==> config.mk <==
export PLATFORM = ihp-sg13g2
export DESIGN_NAME = ee_rc_node_solver
export DESIGN_NICKNAME = d
export VERILOG_FILES = /design/src/rtl/ee_rc_node_solver.sv
export SDC_FILE = /design/constraint.sdc
export NUM_CORES = 2
export LEC_CHECK = 0
export ABC_CLOCK_PERIOD_IN_PS = 10990
export BUFFER_PORTS_ARGS = -buffer_cell sg13g2_buf_4
export CAP_MARGIN = 20
export CORE_ASPECT_RATIO = 1.1
export CORE_MARGIN = 25
export CORE_UTILIZATION = 65
export CTS_CLUSTER_SIZE = 4
export DETAILED_ROUTE_END_ITERATION = 6
export PLACE_DENSITY = 0.81
export SLEW_MARGIN = 20
export SYNTH_ARGS = -nofsm -noshare
export SYNTH_HDL_FRONTEND = slang
export SYNTH_SLANG_ARGS = --single-unit
==> constraint.sdc <==
create_clock -name clk -period 10.99 [get_ports clk]
set_input_delay 2.198 -clock clk [delete_from_list [all_inputs] [get_ports clk]]
set_output_delay 2.198 -clock clk [all_outputs]
set_load 0.02 [all_outputs]
==> src/rtl/ee_rc_node_solver.sv <==
// Forward-Euler solver for a single RC node driven by a Thevenin source,
// a grounded resistor and a grounded capacitor, with a settling detector.
module ee_rc_node_solver #(
    parameter int unsigned       VW         = 24,
    parameter int unsigned       FRAC       = 16,
    parameter int unsigned       KW         = 16,
    parameter logic signed [VW-1:0] V_INIT  = '0,
    parameter int unsigned       SETTLE_TOL = 16,
    parameter int unsigned       SETTLE_CNT = 8
) (
    input  logic                 clk,
    input  logic                 rst_n,
    input  logic                 en,
    input  logic                 init_load,
    input  logic signed [VW-1:0] init_v,
    input  logic signed [VW-1:0] vs,
    input  logic        [KW-1:0] ks,
    input  logic        [KW-1:0] kg,
    output logic signed [VW-1:0] v_node,
    output logic signed [VW+1:0] dv,
    output logic                 settled
);

    localparam int unsigned DW = VW + 2;
    localparam int unsigned SW = VW + 3;
    localparam int unsigned PW = VW + KW + 2;
    localparam int unsigned CW = $clog2(SETTLE_CNT + 1);

    localparam logic signed [SW-1:0] SAT_MAX = {{4{1'b0}}, {(VW-1){1'b1}}};
    localparam logic signed [SW-1:0] SAT_MIN = {{4{1'b1}}, {(VW-1){1'b0}}};
    localparam logic signed [DW-1:0] TOL_P   = DW'(SETTLE_TOL);
    localparam logic signed [DW-1:0] TOL_N   = -TOL_P;
    localparam logic        [CW-1:0] CNT_MAX = CW'(SETTLE_CNT);

    // Voltage words must keep at least a sign bit above the binary point.
    if (FRAC >= VW) begin : g_bad_frac
        $error("FRAC must be smaller than VW");
    end

    logic signed [VW-1:0] v_q, v_d;
    logic signed [DW-1:0] dv_q, dv_d;
    logic        [CW-1:0] cnt_q, cnt_d;
    logic                 settled_q, settled_d;

    logic signed [VW:0]   diff;
    logic signed [KW:0]   ks_s, kg_s;
    logic signed [DW-1:0] t1, t2, step;
    logic signed [SW-1:0] sum;

    // Coupling terms; the wide product is floor-shifted back into volts.
    always_comb begin
        diff = (VW+1)'(vs) - (VW+1)'(v_q);
        ks_s = {1'b0, ks};
        kg_s = {1'b0, kg};
        t1   = DW'((PW'(diff) * PW'(ks_s)) >>> KW);
        t2   = DW'((PW'(v_q) * PW'(kg_s)) >>> KW);
        step = t1 - t2;
        sum  = SW'(v_q) + SW'(step);
    end

    // Next-state: init_load beats en; disabled cycles hold everything.
    always_comb begin
        v_d       = v_q;
        dv_d      = dv_q;
        cnt_d     = cnt_q;
        settled_d = settled_q;
        if (init_load) begin
            v_d       = init_v;
            dv_d      = '0;
            cnt_d     = '0;
            settled_d = 1'b0;
        end else if (en) begin
            dv_d = step;
            if (sum > SAT_MAX) begin
                v_d = VW'(SAT_MAX);
            end else if (sum < SAT_MIN) begin
                v_d = VW'(SAT_MIN);
            end else begin
                v_d = VW'(sum);
            end
            if (step <= TOL_P && step >= TOL_N) begin
                cnt_d = (cnt_q == CNT_MAX) ? cnt_q : cnt_q + CW'(1);
            end else begin
                cnt_d = '0;
            end
            settled_d = (cnt_d == CNT_MAX);
        end
    end

    always_ff @(posedge clk or negedge rst_n) begin
        if (!rst_n) begin
            v_q       <= V_INIT;
            dv_q      <= '0;
            cnt_q     <= '0;
            settled_q <= 1'b0;
        end else begin
            v_q       <= v_d;
            dv_q      <= dv_d;
            cnt_q     <= cnt_d;
            settled_q <= settled_d;
        end
    end

    assign v_node  = v_q;
    assign dv      = dv_q;
    assign settled = settled_q;

endmodule

==> flow_summary.yaml <==
status:
  status: "finished, final reports clean"
logic_synthesis:
  synthMuxAreaShare_pct: 1.366
  synth_compound_area_share_pct: 24.83
  ys.flop_type: "dfrbpq_1"
  syn_inst: 9222
  syn_area_um2: 94290
  ys_seq_area_share_pct: 2.858
  yosysWarnings: 1
  synth_comb_area_leader: "simple AND/OR/NAND/NOR gates"
  synth_nets: 9306
  yosys.area_share.simple_pct: 34.31
  syn_area_per_cell_um2: 10.22
  ys_ff_latch: 55
  synthDistinctLibCells: 43
  synth_xor_area_share_pct: 22.45
grt:
  grt_pass1_wl_mm: 362.7
  grt.total_usage_pct: 15.95
  grt_max_degree: 9
  antenna_found_initial: 0
  grt_pass1_vias: 54230
  grt.overflow.total: 0
drt:
  drc: 0
  wl_mm: 242.5
  metal2_length_mm: 105.3
  dr_wl_metal4_mm: 34.34
  via_count: 62520
  via_per_inst: 7.076
  ant_nets: 0
  initialDrtViolationCount: 6329
  firstDrtPassIters: 6
  routedWlPerCell_um: 27.44
  wl_metal3_mm: 101.4
cells_and_area:
  fill_cells: 8314
  nNetsFinal: 8921
  area_delta_synth_final_pct: -3.818
  drive_gt1_share_pct: 3.531
  layout.cells.non_filler: 8836
  postLayoutCellArea_um2: 90690
  diodes: 0
timing:
  finalClockSkew_ps: 6.672
  drv_fanout: 0
  period_minus_slack_ps: 10690
  hold_ws_ps: 286.9
  finalSetupViolCount: 0
  fmax_mhz: 93.54
  drv_slew: 0
  tightest_slew_ps: 697.2
  hold_viol: 0
  relSlewSlack_pct: 72.20
  period_share_pct: 97.28
clock_network:
  cts_tree: "built"
  cts_buffers: 9
  max-clock-path-buffers: 2
  holdBufCountCts: 0
  clkLatencyLatePin_ps: 180
  root_buffer: "buf_16"
  cts-htree-levels: 3
  clk_pin_slew_ps: 30
  cts.sinks: 55
floorplan:
  pin_count: 135
  initial_core_util_pct: 65.56
  coreArea_um2: 143800
  die_x_um: 413.2
  dieHeight_um: 449.5
  die_area_um2: 185700
  taps: 0
  rows: 105
worst_setup_path:
  worstSetupPathType: "primary input to flip-flop"
  cp.required_ps: 11020
  cp.arrival_ps: 10720
  crit_fanout: 7
  cp-start-kind: "primary input"
  cpPeakStageDelay_ps: 280
  slowest_stage: "a221oi_1"
  worstSetupEndpointType: "flip-flop"
placed_design:
  placed_area_um2: 88770
  hpwl_mm: 205.9
  dp.cells: 8656
  place_congestion: 0.5991
  port_buffers: 134
job:
  max-cap-violations: 0
min_path:
  hp-class: "flip-flop to flip-flop"
[routing by layer]
metal	vias to the layer above	track usage, %	part of all wire, %
Metal5	-	0.01094	0.56
Metal3	4664	24.20	42
Metal2	27860	38.34	43
Metal4	162	2.895	14
Metal1	29840	-	-
[cell usage after synthesis, types with 17 or more instances]
library cell,instances,area share (%)
nand2_1,1252,9.6
xnor2_1,1105,17
o21ai_1,956,9.2
buf_1,860,6.6
nor2_1,710,5.5
a21oi_1,647,6.2
xor2_1,353,5.4
nand3_1,303,2.9
a21o_1,274,3.7
buf_2,260,2.5
inv_1,249,1.4
a22oi_1,237,2.7
nand2b_1,232,2.2
and2_1,227,2.2
a221oi_1,175,2.7
nor3_1,175,1.7
or2_1,166,1.6
nand4_1,155,1.8
nor2b_1,148,1.4
buf_4,142,2.2
nor4_1,81,0.94
and3_1,72,0.97
mux2_1,71,1.4
or3_1,69,0.93
dfrbpq_1,55,2.9
buf_8,51,1.3
and4_1,39,0.60
nand3b_1,39,0.53
or4_1,30,0.46
nor4_2,19,0.44
a21oi_2,17,0.26
nand2_2,17,0.20
[cell type report]
| cell class | count | area (um^2) | area share [%] |
|---|---|---|---|
| inverters | 259 | 1428 | 1.574 |
| clock buffers | 9 | 408.2 | 0.4501 |
| multi-input cells | 7593 | 78310 | 86.34 |
| clock inverters | 1 | 5.443 | 0.006002 |
| flip-flops and latches | 55 | 2694 | 2.971 |
| repair buffers | 919 | 7849 | 8.654 |
[timing repair]
item,4_1_cts,5_1_grt
gates resized for setup,0,25
pin swaps,1,97
endpoints found under the setup margin,10,32
setup buffers,3,167
hold endpoints to repair,0,0
[cell usage in the layout (no fill, tap or decap), types with 55 or more instances in the layout]
cell      instances
nor3_1          171
or3_1            69
nand3_1         303
a221oi_1        175
dfrbpq_1         55
o21ai_1         956
mux2_1           70
buf_1           720
a21oi_1         647
nor4_1           78
a21o_1          273
nand2_1        1251
nand4_1         155
or2_1           166
a22oi_1         237
and3_1           72
xnor2_1        1105
xor2_1          353
nor2_1          708
and2_1          226
nand2b_1        232
inv_1           250
buf_4           137
buf_2            57
nor2b_1         144
[state kept, by name (all words and copies together) (netlist names)]
name     cells
settled      1
v_node      24
dv          26
cnt_q        4
[worst max-delay path, delay by kind of cell]
kind,cells,cell delay [ps]
AOI/OAI and AO/OA,21,3420
xor gates and xnor gates,7,1070
buffers and inverters,11,1630
and+or+nand+nor,18,2400
[path summary, 6_finish.rpt]
check                                      startpoint                endpoint  slack, ps  cells past startpoint
worst max-delay path                            vs[0]  v_node[12]$_DFFE_PN0P_        300                     57
worst min-delay path              settled$_DFFE_PN0P_     settled$_DFFE_PN0P_        290                      2
worst max register to register  v_node[2]$_DFFE_PN0P_  v_node[12]$_DFFE_PN0P_       1810                     58
worst min register to register    settled$_DFFE_PN0P_     settled$_DFFE_PN0P_        290                      2
max in group asynchronous                       rst_n       dv[7]$_DFFE_PN0P_       7690                      5
min in group asynchronous                       rst_n      dv[17]$_DFFE_PN0P_       2220                      1
[per-stage QoR]
| step | util [%] | setup slack, ps | TNS [ps] |
|---|---|---|---|
| floorplan | - | 1379 | 0 |
| global placement | 61.71 | -9.096 | -9.096 |
| detailed placement | 61.71 | -320.1 | -3422 |
| CTS | 62.02 | 28.02 | 0 |
| global route | 63.05 | -184.5 | -2783 |
| finish | 63.05 | 299.4 | 0 |
[cell families (layout without fill, tap and decap cells)]
logic type,Yosys count,count (layout)
DFF,55,55
xor gates and xnor gates,1458,1458
AOI/OAI and AO/OA,2308,2308
muxes,71,71
buffers and inverters,1574,1188
and+or+nand+nor,3756,3756
Power is not shown: default switching activity piles up to over one toggle a cycle in this logic, so the estimate is an artifact.
